==> src/rtl/muldiv_pkg.sv <==
// Shared definitions for the Hi/Lo multiply/divide unit: operation codes,
// controller states and small operation-decoding helpers.
package muldiv_pkg;

   // Operation encodings presented on the Op port
   localparam logic [1:0] OP_MULT  = 2'b00;
   localparam logic [1:0] OP_MULTU = 2'b01;
   localparam logic [1:0] OP_DIV   = 2'b10;
   localparam logic [1:0] OP_DIVU  = 2'b11;

   // Controller states
   typedef enum logic [1:0] {
      IDLE = 2'd0,
      RUN  = 2'd1,
      FIX  = 2'd2
   } state_e;

   // Signed variants (MULT, DIV) have a zero in the low opcode bit
   function automatic logic op_is_signed(input logic [1:0] op);
      return ~op[0];
   endfunction

   // Divide variants (DIV, DIVU) have a one in the high opcode bit
   function automatic logic op_is_div(input logic [1:0] op);
      return op[1];
   endfunction

endpackage

==> src/rtl/muldiv_sign_fix.sv <==
// Conditional two's-complement negate. Used both to take operand magnitudes
// on entry and to restore result signs on exit.
module muldiv_sign_fix #(
   parameter int WIDTH = 32
) (
   input  logic [WIDTH-1:0] val_i,
   input  logic             neg_i,
   output logic [WIDTH-1:0] val_o
);

   // Negation wraps modulo 2^WIDTH, so the most negative value maps to itself,
   // which read as unsigned is exactly its magnitude
   always_comb begin
      val_o = val_i;
      if (neg_i) begin
         val_o = -val_i;
      end
   end

endmodule

==> src/rtl/hilo_muldiv.sv <==
// Iterative multiply/divide unit with architectural Hi/Lo registers.
// Operands are reduced to magnitudes on Start, processed one bit per cycle
// (shift-add multiply, restoring divide), and sign-corrected in the final
// FIX cycle where Hi/Lo are written and Done pulses.
module hilo_muldiv
   import muldiv_pkg::*;
#(
   parameter int WIDTH = 32,
   parameter int CW    = $clog2(WIDTH + 1)
) (
   input  logic             Clk,
   input  logic             Rst,
   input  logic             Start,
   input  logic [1:0]       Op,
   input  logic [WIDTH-1:0] A,
   input  logic [WIDTH-1:0] B,
   input  logic             HiWrite,
   input  logic [WIDTH-1:0] HiData,
   input  logic             LoWrite,
   input  logic [WIDTH-1:0] LoData,
   output logic             Busy,
   output logic             Done,
   output logic             DivZero,
   output logic [WIDTH-1:0] Hi,
   output logic [WIDTH-1:0] Lo
);

   // Control state (reset)
   state_e             state_q, state_d;
   logic [CW-1:0]      count_q, count_d;
   logic               busy_q, busy_d;
   logic               done_q, done_d;
   logic               divzero_q, divzero_d;
   logic [WIDTH-1:0]   hi_q, hi_d;
   logic [WIDTH-1:0]   lo_q, lo_d;

   // Datapath state (not reset; only meaningful between Start and FIX)
   logic [1:0]         op_q, op_d;
   logic [WIDTH:0]     mag_a_q, mag_a_d;
   logic [WIDTH:0]     mag_b_q, mag_b_d;
   logic [2*WIDTH-1:0] acc_q, acc_d;
   logic               neg_ab_q, neg_ab_d;
   logic               neg_a_q, neg_a_d;
   logic               bzero_q, bzero_d;
   logic [WIDTH-1:0]   a_orig_q, a_orig_d;

   // Operand sign handling on entry
   logic               in_signed;
   logic               a_neg_in;
   logic               b_neg_in;
   logic [WIDTH-1:0]   abs_a;
   logic [WIDTH-1:0]   abs_b;

   // Per-iteration datapath terms
   logic [2*WIDTH-1:0] mul_addend;
   logic [WIDTH:0]     div_shift;
   logic               div_ge;
   logic [WIDTH-1:0]   div_diff;

   // Sign-corrected results used at FIX
   logic [2*WIDTH-1:0] prod_fix;
   logic [WIDTH-1:0]   quo_fix;
   logic [WIDTH-1:0]   rem_fix;

   assign in_signed = op_is_signed(Op);
   assign a_neg_in  = in_signed & A[WIDTH-1];
   assign b_neg_in  = in_signed & B[WIDTH-1];

   muldiv_sign_fix #(.WIDTH(WIDTH)) u_abs_a (
      .val_i (A),
      .neg_i (a_neg_in),
      .val_o (abs_a)
   );

   muldiv_sign_fix #(.WIDTH(WIDTH)) u_abs_b (
      .val_i (B),
      .neg_i (b_neg_in),
      .val_o (abs_b)
   );

   muldiv_sign_fix #(.WIDTH(2*WIDTH)) u_fix_prod (
      .val_i (acc_q),
      .neg_i (neg_ab_q),
      .val_o (prod_fix)
   );

   muldiv_sign_fix #(.WIDTH(WIDTH)) u_fix_quo (
      .val_i (acc_q[WIDTH-1:0]),
      .neg_i (neg_ab_q),
      .val_o (quo_fix)
   );

   muldiv_sign_fix #(.WIDTH(WIDTH)) u_fix_rem (
      .val_i (acc_q[2*WIDTH-1:WIDTH]),
      .neg_i (neg_a_q),
      .val_o (rem_fix)
   );

   // Iteration datapath: multiplicand shifted to the current multiplier bit
   // position; for divide, the {remainder, dividend} pair shifted left by one
   // and trial-subtracted against the divisor. The remainder stays below the
   // divisor, so the W-bit difference is exact whenever the trial succeeds.
   always_comb begin
      mul_addend = '0;
      if (mag_b_q[count_q]) begin
         mul_addend = {{(WIDTH-1){1'b0}}, mag_a_q} << count_q;
      end
      div_shift = acc_q[2*WIDTH-1:WIDTH-1];
      div_ge    = (div_shift >= mag_b_q);
      div_diff  = div_shift[WIDTH-1:0] - mag_b_q[WIDTH-1:0];
   end

   // Next-state and output logic for the IDLE/RUN/FIX controller
   always_comb begin
      state_d   = state_q;
      count_d   = count_q;
      busy_d    = busy_q;
      done_d    = 1'b0;
      divzero_d = 1'b0;
      hi_d      = hi_q;
      lo_d      = lo_q;
      op_d      = op_q;
      mag_a_d   = mag_a_q;
      mag_b_d   = mag_b_q;
      acc_d     = acc_q;
      neg_ab_d  = neg_ab_q;
      neg_a_d   = neg_a_q;
      bzero_d   = bzero_q;
      a_orig_d  = a_orig_q;

      unique case (state_q)
         IDLE: begin
            // MTHI/MTLO only land while idle; a result written at FIX
            // later overwrites anything loaded alongside Start
            if (HiWrite) hi_d = HiData;
            if (LoWrite) lo_d = LoData;
            if (Start) begin
               op_d     = Op;
               mag_a_d  = {1'b0, abs_a};
               mag_b_d  = {1'b0, abs_b};
               neg_ab_d = a_neg_in ^ b_neg_in;
               neg_a_d  = a_neg_in;
               bzero_d  = op_is_div(Op) & (B == '0);
               a_orig_d = A;
               // Divide keeps the dividend in the low half and shifts it
               // into the remainder; multiply accumulates from zero
               acc_d    = op_is_div(Op) ? {{WIDTH{1'b0}}, abs_a} : '0;
               count_d  = '0;
               busy_d   = 1'b1;
               state_d  = RUN;
            end
         end

         RUN: begin
            if (op_is_div(op_q)) begin
               if (div_ge) begin
                  acc_d = {div_diff, acc_q[WIDTH-2:0], 1'b1};
               end else begin
                  acc_d = {div_shift[WIDTH-1:0], acc_q[WIDTH-2:0], 1'b0};
               end
            end else begin
               acc_d = acc_q + mul_addend;
            end
            if (count_q == CW'(WIDTH - 1)) begin
               state_d = FIX;
            end else begin
               count_d = count_q + CW'(1);
            end
         end

         FIX: begin
            if (op_is_div(op_q)) begin
               if (bzero_q) begin
                  lo_d      = '1;
                  hi_d      = a_orig_q;
                  divzero_d = 1'b1;
               end else begin
                  lo_d = quo_fix;
                  hi_d = rem_fix;
               end
            end else begin
               hi_d = prod_fix[2*WIDTH-1:WIDTH];
               lo_d = prod_fix[WIDTH-1:0];
            end
            done_d  = 1'b1;
            busy_d  = 1'b0;
            state_d = IDLE;
         end

         default: begin
            busy_d  = 1'b0;
            state_d = IDLE;
         end
      endcase
   end

   // Control registers and architectural Hi/Lo, cleared by reset
   always_ff @(posedge Clk) begin
      if (Rst) begin
         state_q   <= IDLE;
         count_q   <= '0;
         busy_q    <= 1'b0;
         done_q    <= 1'b0;
         divzero_q <= 1'b0;
         hi_q      <= '0;
         lo_q      <= '0;
      end else begin
         state_q   <= state_d;
         count_q   <= count_d;
         busy_q    <= busy_d;
         done_q    <= done_d;
         divzero_q <= divzero_d;
         hi_q      <= hi_d;
         lo_q      <= lo_d;
      end
   end

   // Datapath registers; contents are don't-care outside an operation
   always_ff @(posedge Clk) begin
      op_q     <= op_d;
      mag_a_q  <= mag_a_d;
      mag_b_q  <= mag_b_d;
      acc_q    <= acc_d;
      neg_ab_q <= neg_ab_d;
      neg_a_q  <= neg_a_d;
      bzero_q  <= bzero_d;
      a_orig_q <= a_orig_d;
   end

   assign Busy    = busy_q;
   assign Done    = done_q;
   assign DivZero = divzero_q;
   assign Hi      = hi_q;
   assign Lo      = lo_q;

endmodule
==> config.mk <==
export PLATFORM = ihp-sg13g2
export DESIGN_NAME = hilo_muldiv
export DESIGN_NICKNAME = d
export VERILOG_FILES = /design/src/rtl/muldiv_pkg.sv /design/src/rtl/muldiv_sign_fix.sv /design/src/rtl/hilo_muldiv.sv
export SDC_FILE = /design/constraint.sdc
export NUM_CORES = 1
export LEC_CHECK = 0
export BUFFER_PORTS_ARGS = -buffer_cell sg13g2_buf_2
export CAP_MARGIN = 40
export CORE_MARGIN = 25
export CORE_UTILIZATION = 50
export DETAILED_ROUTE_END_ITERATION = 10
export PLACE_DENSITY_LB_ADDON = 0.12
export SLEW_MARGIN = 20
export SYNTH_ARGS = -nofsm -noshare
export SYNTH_HDL_FRONTEND = slang
export SYNTH_SLANG_ARGS = --single-unit
==> constraint.sdc <==
create_clock -name Clk -period 3.7 [get_ports Clk]
set_input_delay 0.37 -clock Clk [delete_from_list [all_inputs] [get_ports Clk]]
set_output_delay 0.37 -clock Clk [all_outputs]
set_load 0.03 [all_outputs]
== Word level (Yosys, flattened, before mapping) ==
Cells that the tools add are included.

* Add/sub/neg operators: 8
* Magnitude comparators: 2
* Equality and inequality tests: 8
* Shifts and indexed selects: 1
* Multiplexer cells: 31
* Bitwise gates (word level): 8
* Reductions and logical operators: 12

{| class="wikitable"
|+ Operator list
! operator !! count
|-
| two-way mux 32 bit || 11
|-
| two-way mux 64 bit || 5
|-
| negation 32 bit || 4
|-
| case mux 32 bit (2 select lines) || 2
|-
| case mux 64 bit (2 select lines) || 1
|-
| adder 64 bit || 1
|-
| negation 64 bit || 1
|-
| left shift 32 x 6 -> 64 bit || 1
|-
| greater-or-equal comparator 33 x 32 -> 1 bit || 1
|-
| logical NOT 32 bit || 1
|-
| subtractor 32 bit || 1
|-
| two-way mux 6 bit || 2
|-
| case mux 6 bit (2 select lines) || 1
|-
| AND reduction 2 bit || 6
|-
| != test 2 bit, second input constant || 5
|-
| < comparator 6 x 7 -> 1 bit, second input constant || 1
|-
| adder 6 x 1 -> 6 bit, second input constant || 1
|-
| binary-select mux 1 bit (select 6 bit) || 1
|-
| == test 6 x 5 -> 1 bit, second input constant || 1
|-
| two-way mux 1 bit || 4
|-
| two-way mux 2 bit || 2
|-
| NOT 1 bit || 4
|-
| case mux 2 bit (2 select lines) || 1
|-
| nonzero test 2 bit || 2
|-
| 8 further kinds || 10
|}

* Register bits: 240
* Bits of input ports: 135
* Output and inout bits: 67
* Logic and storage cells: 85

== Logic depth before layout (Yosys ltp) ==
Gate-level depths: netlist of the first run.

* Depth in word-level cells: 6
* Gate-level depth with buffers: 29

== By module ==
From an unflattened synthesis of the first run, not the netlist that was laid out.

* Cells, all modules: 3820
* Area, all modules: 49087.0 sq um

{| class="wikitable"
|+ Modules (own cells, without submodules)
! module !! times used !! cells an instance !! area an instance (sq um) !! seq. area each (sq um)
|-
| hilo_muldiv || 1 || 3145 || 41856.7 || 11708.3
|-
| muldiv_sign_fix at u_abs_a ... || 4 || 96 || 1065.1 || 0.0
|-
| muldiv_sign_fix at u_fix_prod || 1 || 291 || 2970.2 || 0.0
|}

== Worst setup path after synthesis of the first run ==
No wires, ideal clock.

* Kind: reg-to-reg
* Start: register acc_q[1]
* End: register hi_q[29], in the netlist Hi[29]
* Setup time: 0.122 ns
* Data arrival time: 2.974 ns
* Required time: 3.578 ns
* Slack: 0.604 ns
* Stages on the path, launching flop included: 30
* Buffers on the path: 11
* Cells stage by stage: dfrbpq_1 -> buf_4 -> or4_1 -> buf_4 -> nor4_2 -> and4_1 -> buf_2 -> nand4_1 -> buf_2 -> nor4_2 -> and4_1 -> buf_2 -> nand3_1 -> buf_2 -> or4_1 -> buf_2 -> or4_1 -> buf_2 -> nor3_2 -> nand2_2 -> buf_4 -> nand2_1 -> buf_8 -> buf_8 -> o21ai_1 -> a21oi_1 -> o21ai_1 -> o21ai_1 -> o21ai_1 -> nor2_1

* Longest elaborated chain between the ends: 4

{| class="wikitable"
|+ RTL lines
! element !! line !! source
|-
| from (decl) || hilo_muldiv.sv:41 || <nowiki>logic [2*WIDTH-1:0] acc_q, acc_d;</nowiki>
|-
| from (signal assigned) || hilo_muldiv.sv:223 || <nowiki>acc_q <= acc_d;</nowiki>
|-
| negation 64 bit || muldiv_sign_fix.sv:16 || <nowiki>val_o = -val_i;</nowiki>
|-
| two-way mux 64 bit || muldiv_sign_fix.sv:15 || <nowiki>if (neg_i) begin</nowiki>
|-
| two-way mux 32 bit || hilo_muldiv.sv:172 || <nowiki>if (op_is_div(op_q)) begin</nowiki>
|-
| case mux 32 bit (2 select lines) || hilo_muldiv.sv:131 || <nowiki>unique case (state_q)</nowiki>
|-
| to (signal assigned) || hilo_muldiv.sv:213 || <nowiki>hi_q <= hi_d;</nowiki>
|-
| to (decl) || hilo_muldiv.sv:34 || <nowiki>logic [WIDTH-1:0] hi_q, hi_d;</nowiki>
|}

No other way between the ends.
A chain may end at the register's enable or synchronous reset.

== Worst setup path after layout of the first run ==
* Start: register count_q[1]
* End: register acc_q[43]

* Longest elaborated chain between the ends: 6
* Elaborated cells between the ends (all ways): 7

{| class="wikitable"
|+ RTL lines
! element !! line !! source
|-
| from (decl) || hilo_muldiv.sv:30 || <nowiki>logic [CW-1:0] count_q, count_d;</nowiki>
|-
| from (signal assigned) || hilo_muldiv.sv:209 || <nowiki>count_q <= count_d;</nowiki>
|-
| binary-select mux 1 bit (select 6 bit) || hilo_muldiv.sv:105 || <nowiki>if (mag_b_q[count_q]) begin</nowiki>
|-
| two-way mux 1 bit (implied by the code) || hilo_muldiv.sv:105 ||
|-
| two-way mux 64 bit (*) || hilo_muldiv.sv:105 ||
|-
| adder 64 bit (*) || hilo_muldiv.sv:162 || <nowiki>acc_d = acc_q + mul_addend;</nowiki>
|-
| two-way mux 64 bit (*) || hilo_muldiv.sv:155 || <nowiki>if (op_is_div(op_q)) begin</nowiki>
|-
| case mux 64 bit (2 select lines) (*) || hilo_muldiv.sv:131 ||
|}

Every way passes the cells marked *; elsewhere a longest branch is shown, timed or not. The select of a mux whose other input is x is not followed.

==> run metrics, run 1 <==
max-fanout violation count 0; Starting Density 50.5%; Least-Margin Pin Slew 0.557 ns; Worst Skew 0.0101 ns; Root Driver buf_16; die area 129,000 sq um; vias in the first global route 27,000; Setup Crit Path Kind flop to flop; drt first pass iters 5; max-slew violation count 0; routability cong. 0.585; unrepaired setup endpoints after global routing true; global route overflow 0; Post-DP HPWL 114,000 microns; drt drc 0; core area 94,200 sq um; Slew HR 77.8%; cells after synthesis 3,600; Setup TNS Final -0.0490 ns; status complete, but fails checks; dpl ws -0.0786 ns; post-route insts no fill 4,140; leakage 2.85 uW; period utilisation layout 101%; #FFs+latches synth 238; # IOs 202; placed cells 4,029; fillers 5,525; Well Taps 0; syn_area_per_cell 13.2 sq um; fmax 267 MHz; Hold Fails Final Rpt 0; vias 27,900; Worst setup SP type flop; clk slew on worst S/H paths 0.02 ns; Core Rows 81; post-synth cell types 44; PwrDens 225 nW/um^2; hold_buf cts 0; Worst VDD drop 12.8 mV; CP required 3.84 ns; Period minus WS final 3.75 ns; CTS tree done; area grow syn2layout 9.87%; # diodes 0; Worst Path Arrival 3.89 ns; CTS Buf Count 39; Final Setup Violations 1; first-pass GRT wire length 197,000 microns; Sink Count 238; CTS H-tree lvls 3; Ys Warns 1; Cell Area, Synth 47,600 sq um; Final ANT Viol Nets 0; Max-Cap Viols 0; crit path capture type flop; drt via density 6.74; port bufs 201; GRT Util Overall 13.3%; sequential share of the synthesized area 24.5%; most used cell, CP buf_1; largest net degree at the start of global routing 9; DRT Wirelength 136,000 microns; initial antenna violation count 0; worst hold path type flop to flop; worst-skew pair later-pin latency 0.28 ns; die height 359 microns; iteration-0 DRC count of the detailed router 2,277; ratio of cells with drive above 1 in the final layout 10.2%; Crit path largest cell delay 0.23 ns; drt wl/cell 32.9 microns; Final Net Count 4,274; number of buffers on the longest clock path 3; failing checks negative setup slack; Worst Setup Slack, final -0.0490 ns; Die X 359 microns; Slowest-stage cell, CP mux4_1; Pwr Total 11,800 uW; maximum fanout along the worst path 8
power breakdown:
| part | internal, uW | total (uW) | switching [uW] |
|---|---|---|---|
| clock | 1610 | 2490 | 874 |
| combinational | 1900 | 4840 | 2940 |
| sequential | 4000 | 4420 | 420 |
critical path, delay by kind of cell (launching register included):
kind | cells | cell delay [ns]
buf+inv | 13 | 1.25
compound gates | 8 | 1.14
mux | 2 | 0.45
simple gates | 4 | 0.37
flops | 1 | 0.21
xor+xnor | 1 | 0.20
kinds of logic after synthesis:
| group | count (synthesis) | share of synthesized area, % |
|---|---|---|
| XOR/XNOR | 262 | 7.99 |
| buffers and inverters | 617 | 12.4 |
| multiplexers | 194 | 9.84 |
| other | 1 | 0.0152 |
| AO/OA/AOI/OAI | 1000 | 21.5 |
| flip-flops | 238 | 24.5 |
| AND/OR/NAND/NOR | 1288 | 23.7 |
path summary, 6_finish.rpt:
kind | from | slack [ns] | cells past startpoint | end
worst max register to register | count_q[1]$_SDFFE_PP0P_ | -0.05 | 28 | acc_q[43]$_SDFFCE_PN0P_
worst max-delay path | count_q[1]$_SDFFE_PP0P_ | -0.05 | 28 | acc_q[43]$_SDFFCE_PN0P_
worst min-delay path | a_orig_q[13]$_DFFE_PP_ | 0.29 | 2 | a_orig_q[13]$_DFFE_PP_
worst min register to register | a_orig_q[13]$_DFFE_PP_ | 0.29 | 2 | a_orig_q[13]$_DFFE_PP_
synthesized netlist by cell type (all sizes together):
library cell | count | area (sq um)
nand3b | 13 | 165
nand4 | 27 | 294
mux2 | 136 | 2470
nand3 | 86 | 780
nand2b | 96 | 887
xor2 | 68 | 987
nor2 | 331 | 2430
nor3 | 123 | 1260
dfrbpq | 238 | 11700
a21o | 76 | 974
xnor2 | 194 | 2820
mux4 | 58 | 2210
nor4 | 36 | 501
a21oi | 280 | 2610
or2 | 39 | 354
or3 | 12 | 152
a22oi | 91 | 987
and4 | 18 | 261
and2 | 62 | 562
nor2b | 60 | 552
nand2 | 342 | 2520
o21ai | 430 | 3900
and3 | 28 | 356
buf | 458 | 5020
a221oi | 123 | 1790
or4 | 15 | 218
inv | 159 | 887
tiehi | 1 | 7.26
layout by cell type (no fill, tap or decap), types with 123 or more instances in the layout:
master / n
xnor2_1: 194
tiehi: 238
inv_1: 150
buf_2: 245
a21oi_1: 264
nand2_1: 329
o21ai_1: 430
buf_1: 446
mux2_1: 129
a221oi_1: 123
nor2_1: 320
dfrbpq_1: 235
repair_timing:
action	CTS	global route
setup buffers	5	64
pin swaps	3	54
gates resized for setup	5	41
setup endpoints to repair	5	23
flip-flops by register name, indices dropped and copies added, names as in the netlist:
signal,count
op_q,1
Done,1
Busy,1
neg_a_q,1
mag_a_q,31
neg_ab_q,1
a_orig_q,32
mag_b_q,32
bzero_q,1
Hi,32
count_q,6
DivZero,1
acc_q,64
Lo,32
state_q,2
through the flow:
| stage | hold slack [ns] | cell area (sq um) | utilization, % |
|---|---|---|---|
| after floorplan | 0.260 | 49300 | - |
| after global placement | 0.275 | 49700 | 52.8 |
| after detailed placement | 0.280 | 49700 | 52.8 |
| after CTS | 0.242 | 51700 | 54.8 |
| after global routing | 0.251 | 52300 | 55.5 |
| final | 0.289 | 52300 | 55.5 |
per-layer routing:
| layer | global-route usage [%] | vias to the layer above | routed length, microns |
|---|---|---|---|
| Metal5 | 0.437 | - | 1440 |
| Metal2 | 28.2 | 13100 | 58600 |
| Metal3 | 23.9 | 1244 | 67900 |
| Metal1 | - | 13500 | - |
| Metal4 | 0.778 | 86 | 8160 |
area by class of cell:
| class | count | area [sq um] | area share, % |
|---|---|---|---|
| clock buffers | 41 | 1860 | 3.56 |
| clock inverters | 1 | 7.26 | 0.0139 |
| inverters | 159 | 889 | 1.70 |
| multi-input cells | 2744 | 30100 | 57.6 |
| flip-flops and latches | 238 | 11700 | 22.3 |
| tie cells | 238 | 1730 | 3.30 |
| repair buffers | 719 | 6030 | 11.5 |
No activity file was read; power rests on OpenSTA's default activity.
==> inputs of run 2 (changes only) <==
Settings changed: SETUP_SLACK_MARGIN set to 0.3.
==> run 2 against run 1 <==
  * The flow now finishes without violations
  * Sequential cell count unchanged
  * Critical path depth shrank 4
  * Sequential power is essentially flat
  * Via count is 2.8% higher
  * Non-clock buffer count grew 127
  * Critical path type unchanged
  * Largest cell class unchanged
==> run metrics, run 2 (synthesized netlist as in run 1, its figures left out) <==
status finished, final reports clean; PwrDens 223 nW/um^2 (-0.66%); vias in the first global route 27,400 (+1.4%); die area 129,000 sq um (unchanged); DRT Wirelength 139,000 microns (+1.9%); Worst setup SP type flop; Final Setup Violations 0 (-1); vias 28,700 (+2.8%); Worst Skew 0.00906 ns (-0.000997 ns); initial antenna violation count 0 (unchanged); Pwr Total 12,200 uW (+3.7%); drt drc 0 (unchanged); Well Taps 0 (unchanged); Starting Density 50.5% (unchanged); Die X 359 microns (unchanged); # diodes 0 (unchanged); Biggest register acc_q; Worst Path Arrival 3.78 ns (-0.11 ns); Post-DP HPWL 114,000 microns (unchanged); Worst R2R End acc_q[58]$_SDFFCE_PN0P_; Least-Margin Pin Slew 0.536 ns (-0.0217 ns); Slew HR 78.6% (+0.87 points); hold_buf cts 0 (unchanged); die height 359 microns (unchanged); hold depth 2 (unchanged); period utilisation layout 98.2% (-3.1 points); clk slew on worst S/H paths 0.02 ns (about the same); Hold Fails Final Rpt 0 (unchanged); iteration-0 DRC count of the detailed router 2,344 (+2.9%); utilization after layout 58.0% (+2.5 points); Routed Metal4 length 9540 microns (+17%); most frequent cells in the layout buf_1, o21ai_1, nand2_1; Period minus WS final 3.64 ns (-0.114 ns); core area 94,200 sq um (unchanged); unrepaired setup endpoints after global routing true; routability cong. 0.585 (unchanged); HP Start a_orig_q[13]$_DFFE_PP_; worst-skew pair later-pin latency 0.28 ns (about the same); FF-to-FF setup slack 0.06 ns (+0.11 ns); fmax 275 MHz (+3.1%); Sink Count 238 (unchanged); worst hold path type flop to flop; CTS Buf Count 39 (unchanged); Worst VDD drop 13.0 mV (+1.9%); CP required 3.84 ns (about the same); DR WL Metal3 67,800 microns (about the same); # IOs 202 (unchanged); worst hold endpoint a_orig_q[13]$_DFFE_PP_; maximum fanout along the worst path 8 (unchanged); crit path capture type flop; drt via density 6.72 (-0.25%); CTS tree done; largest net degree at the start of global routing 9 (unchanged); R2R depth 24 (-14%); Setup TNS Final 0 ns (+0.0490 ns); GRT Util Overall 13.4% (+0.13 points); hold slack 0.287 ns (-0.00115 ns); Largest register FFs 64 (unchanged); drt wl/cell 32.5 microns (-1.1%); ratio of cells with drive above 1 in the final layout 13.6% (+3.4 points); R2R Path Start count_q[1]$_SDFFE_PP0P_; number of buffers on the longest clock path 3 (unchanged); Final Net Count 4,401 (+3.0%); Max-Cap Viols 0 (unchanged); CTS H-tree lvls 3 (unchanged); most common cell after layout, fill and taps aside buf_1; port bufs 201 (unchanged); global route overflow 0 (unchanged); area grow syn2layout 14.7%; max-slew violation count 0 (unchanged); Final ANT Viol Nets 0 (unchanged); Setup Crit Path Kind flop to flop; max-fanout violation count 0 (unchanged); Root Driver buf_16; Core Rows 81 (unchanged); first-pass GRT wire length 199,000 microns (+1.0%); wl on Metal2 59,400 microns (+1.4%); drt first pass iters 5 (unchanged); leakage 2.75 uW (-3.5%)
==> run 2: changes by cell type in the layout (fill, tap and decap cells not counted), sizes merged <==
cell | previous run | this run
buf | 760 | 887
==> run 2: final cells by class <==
type,instances,area [sq um]
fillers,5396,39600
multi-input cells,2744,30600
flip-flops and latches,238,11700
repair buffers,846,7850
clock buffers,41,1860
tie cells,238,1730
inverters,159,891
clock inverters,1,7.26
==> run 2: layer usage <==
metal | vias up | part of all wire, % | track usage (%)
Metal1 | 13800 | - | -
Metal3 | 1461 | 49 | 24.0
Metal2 | 13300 | 43 | 28.6
Metal4 | 108 | 6.9 | 0.890
Metal5 | - | 1.4 | 0.487
==> run 2: worst max path at each step <==
stage	end	cells after the start	startpoint
global placement	acc_q[63]$_SDFFCE_PN0P_	22	count_q[1]$_SDFFE_PP0P_
finish	acc_q[58]$_SDFFCE_PN0P_	24	count_q[1]$_SDFFE_PP0P_
global route	acc_q[58]$_SDFFCE_PN0P_	26	count_q[1]$_SDFFE_PP0P_
floorplan	Hi[29]$_SDFFE_PP0P_	29	acc_q[1]$_DFFE_PP_
CTS	acc_q[63]$_SDFFCE_PN0P_	24	count_q[1]$_SDFFE_PP0P_
detailed placement	acc_q[58]$_SDFFCE_PN0P_	23	count_q[1]$_SDFFE_PP0P_
==> run 2: metrics by stage <==
step	instances	cell area (sq um)	worst slack, ns
floorplan	3837	49300	0.604
global placement	4029	49700	0.00604
detailed placement	4029	49700	-0.0786
CTS	4159	52600	0.246
global route	4267	54600	-0.134
finish	4267	54600	0.0649
==> run 2: critical path, stage by stage, from the launching register on <==
cell and delay [ns]:
dfrbpq_2 0.21, buf_8 0.08, buf_8 0.08, mux2_1 0.19, a221oi_1 0.21, or3_1 0.16
buf_1 0.12, mux4_1 0.24, nand2b_1 0.13, nand2b_1 0.11, nand4_1 0.14, a221oi_1 0.20
nand3b_1 0.15, a221oi_1 0.12, buf_2 0.13, nand3b_1 0.08, buf_4 0.11, nand2_2 0.08
a21oi_2 0.13, a22oi_1 0.14, a22oi_1 0.17, nand4_1 0.20, a21o_1 0.15, o21ai_1 0.10
o21ai_1 0.06
==> run 2: what timing repair did <==
item / 4_1_cts / 5_1_grt
endpoints found under the setup margin: 24 / 69
gates resized for setup: 63 / 186
pin swaps: 64 / 127
setup buffers: 88 / 108
==> run 2: where the power goes <==
| group | total [uW] | internal, uW | switching, uW |
|---|---|---|---|
| Sequential | 4420 | 4000 | 423 |
| Combinational | 5280 | 2190 | 3090 |
| Clock | 2490 | 1610 | 871 |
| Total | 12200 | 7810 | 4380 |
==> inputs of run 3 (changes only) <==
Settings changed: CAP_MARGIN 40 to unset, SYNTH_HIERARCHICAL set to 1.
==> run 3 against run 2 <==
  * The flow now finishes with violations (negative setup slack)
  * First-iteration DRC count down 21%
  * Clock-buffer cell count unchanged
  * Core utilization up 1.6 points
  * Routed wire length down 2.2%
  * Design area up 5.7%
  * Worst hold slack better by 0.0011 ns
  * Sequential share of layout area down 1.1 points
  * Fmax down 3.2%
  * Clock power about the same
==> run metrics, run 3 <==
status complete, but fails checks; failing checks negative setup slack; sequential power share 37.9% (+1.6 points); top-area cell type share of the netlist area 23.9% (-0.64 points); CTS Buf Count 39 (unchanged); Well Taps 0 (unchanged); sequential share of the synthesized area 23.9% (-0.64 points); worst-skew pair later-pin latency 0.28 ns (about the same); cells after synthesis 3,820 (+6.1%); die area 132,000 sq um (+2.7%); fmax 266 MHz (-3.2%); most common cell in the netlist o21ai_1; largest net degree at the start of global routing 9 (unchanged); utilization after layout 59.6% (+1.6 points); Slowest-stage cell, CP mux4_1; Core Rows 82 (+1.2%); CTS H-tree lvls 3 (unchanged); ratio of cells with drive above 1 in the final layout 10.1% (-3.5 points); Starting Density 50.7% (+0.15 points); hold_buf cts 0 (unchanged); Biggest register acc_q; Root Driver buf_16; CP required 3.85 ns (about the same); CP bufs+invs 5 (unchanged); drt first pass iters 5 (unchanged); port bufs 201 (unchanged); vias 29,200 (+1.8%); hold depth 2 (unchanged); drt drc 0 (unchanged); Largest register FFs 64 (unchanged); GRT Util Overall 12.9% (-0.51 points); FF-to-FF setup slack -0.05 ns (-0.12 ns); Slew HR 67.1% (-12 points); Max-Cap Viols 0 (unchanged); Sw Share 33.0% (-3.0 points); Post-DP HPWL 114,000 microns (-0.16%); Hold Fails Final Rpt 0 (unchanged); drt wl/cell 28.9 microns (-11%); Pwr Total 11,100 uW (-8.7%); R2R depth 27 (+13%); iteration-0 DRC count of the detailed router 1,862 (-21%); GR peak layer Metal2; Ys Warns 8 (+7); die height 363 microns (+1.3%); Worst Setup Slack, final -0.0550 ns (-0.120 ns); crit path capture type flop; vias in the first global route 28,300 (+3.3%); hold slack 0.289 ns (+0.00114 ns); Period minus WS final 3.75 ns (+0.120 ns); Final Setup Violations 8 (+8); Sink Count 239 (+0.42%); Die X 363 microns (+1.3%); leakage 2.70 uW (-1.6%); Comb power frac 40.0% (-3.3 points); area grow syn2layout 17.6%; syn_area_per_cell 12.9 sq um (-2.8%); most used cell, CP o21ai_1; R2R Path Start count_q[0]$_SDFFE_PP0P_; Worst VDD drop 9.24 mV (-29%); CP top delay family compound AO/OA/AOI/OAI gates; maximum fanout along the worst path 8 (unchanged); most frequent cells in the layout buf_1, o21ai_1, nor2_1; clock share of power 22.2% (+1.8 points); GRT Metal2 Usage 27.3% (-1.3 points); drt via density 6.23 (-7.4%); DRT Wirelength 136,000 microns (-2.2%); period utilisation layout 101% (+3.2 points); ys flop type dfrbpq_1; worst hold endpoint Done$_SDFF_PP0_; sw power 3670 uW (-16%); Final Net Count 4,823 (+9.6%); internal power 7460 uW (-4.5%); Cell Area, Synth 49,100 sq um (+3.1%); routability cong. 0.590 (+0.94%); number of buffers on the longest clock path 3 (unchanged); Worst R2R End acc_q[60]$_SDFFCE_PN0P_; post-synth top area cell dfrbpq_1; first-pass GRT wire length 199,000 microns (about the same); max-fanout violation count 0 (unchanged); Worst Path Arrival 3.91 ns (+0.13 ns); Worst Skew 0.00830 ns (-0.000760 ns); # diodes 0 (unchanged); unrepaired setup endpoints after global routing true; Metal4 Usage GRT 0.802% (-0.088 points); # IOs 202 (unchanged); Synth area leaders dfrbpq_1, o21ai_1, xnor2_1; Worst setup SP type flop; clk slew on worst S/H paths 0.02 ns (about the same); Least-Margin Pin Slew 0.825 ns (+0.289 ns); initial antenna violation count 0 (unchanged); HP Start Rst; #FFs+latches synth 239 (+0.42%); Crit path largest cell delay 0.28 ns (+0.04 ns); CTS tree done; core area 96,900 sq um (+2.8%); most common cell after layout, fill and taps aside buf_1; global route overflow 0 (unchanged); PwrDens 193 nW/um^2 (-14%); Post-synth top cells o21ai_1, nor2_1, buf_1; Metal3 Track Usage GR 23.6% (-0.33 points); worst hold path type input port to flop; Setup Crit Path Kind flop to flop; max-slew violation count 0 (unchanged); post-synth cell types 43 (-2.3%); Final ANT Viol Nets 0 (unchanged)
run 3: cell types whose count changed after synthesis, sizes merged, moves of 31 or more:
cell / before / now
a221oi: 123 / 36
inv: 159 / 94
mux2: 136 / 176
nand2b: 96 / 127
nor2: 331 / 424
o21ai: 430 / 527
or2: 39 / 77
xnor2: 194 / 304
xor2: 68 / 34
run 3: metal layers:
metal / up-vias / wire (microns)
Metal1: 14900 / -
Metal2: 13400 / 60000
Metal3: 948 / 67900
Metal4: 37 / 7200
Metal5: - / 555
run 3: power groups by stage:
| stage | registers [uW] | logic [uW] | clock network, uW |
|---|---|---|---|
| 6_report | 4210 | 4450 | 2470 |
| 5_1_grt | 4240 | 4820 | 2580 |
| 4_1_cts | 4200 | 4280 | 2470 |
| 3_5_place_dp | 4230 | 4220 | 0 |
| 3_3_place_gp | 4220 | 4190 | 0 |
| 2_1_floorplan | 4120 | 3070 | 0 |
run 3: cell families (layout without fill, tap and decap cells):
| kind of cell | after synthesis | after routing | share of synthesized area [%] |
|---|---|---|---|
| AOI/OAI and AO/OA | 972 | 972 | 19.1 |
| muxes | 238 | 238 | 11.3 |
| xor gates and xnor gates | 338 | 338 | 9.99 |
| DFF | 239 | 239 | 23.9 |
| buffers and inverters | 547 | 1178 | 9.34 |
| and+or+nand+nor | 1485 | 1485 | 26.3 |
| other | 1 | 239 | 0.0148 |
run 3: worst max path at each step:
| stage | depth (start not counted) | slack (ns) | start | end |
|---|---|---|---|---|
| floorplan | 33 | 0.29 | count_q[0]$_SDFFE_PP0P_ | acc_q[60]$_SDFFCE_PN0P_ |
| global placement | 26 | -0.04 | count_q[3]$_SDFFE_PP0P_ | acc_q[53]$_SDFFCE_PN0P_ |
| detailed placement | 27 | -0.09 | count_q[0]$_SDFFE_PP0P_ | acc_q[59]$_SDFFCE_PN0P_ |
| CTS | 27 | 0.01 | count_q[0]$_SDFFE_PP0P_ | acc_q[63]$_SDFFCE_PN0P_ |
| global route | 28 | -0.33 | count_q[0]$_SDFFE_PP0P_ | acc_q[53]$_SDFFCE_PN0P_ |
| finish | 27 | -0.05 | count_q[0]$_SDFFE_PP0P_ | acc_q[60]$_SDFFCE_PN0P_ |
run 3: through the flow:
stage	area (sq um)	worst slack, ns	setup TNS, ns	instances
detailed placement	54800	-0.0929	-0.390	4564
finish	57800	-0.0550	-0.263	4689
CTS	57200	0.0131	0	4647
floorplan	50900	0.291	0	4058
global route	57800	-0.332	-2.76	4689
global placement	54800	-0.0371	-0.0961	4564
run 3: repair_timing:
action,in CTS,in global routing
setup buffers,41,42
gates resized for setup,38,58
hold endpoints to repair,0,0
pin swaps,60,89
setup endpoints to repair,33,41
run 3: area by class of cell:
| cell class | instances | area [sq um] |
|---|---|---|
| clock buffers | 41 | 1860 |
| clock inverters | 1 | 5.44 |
| fillers | 5633 | 39100 |
| inverters | 94 | 512 |
| multi-input cells | 3033 | 33100 |
| flip-flops and latches | 239 | 11700 |
| tie cells | 239 | 1730 |
| repair buffers | 1042 | 8830 |
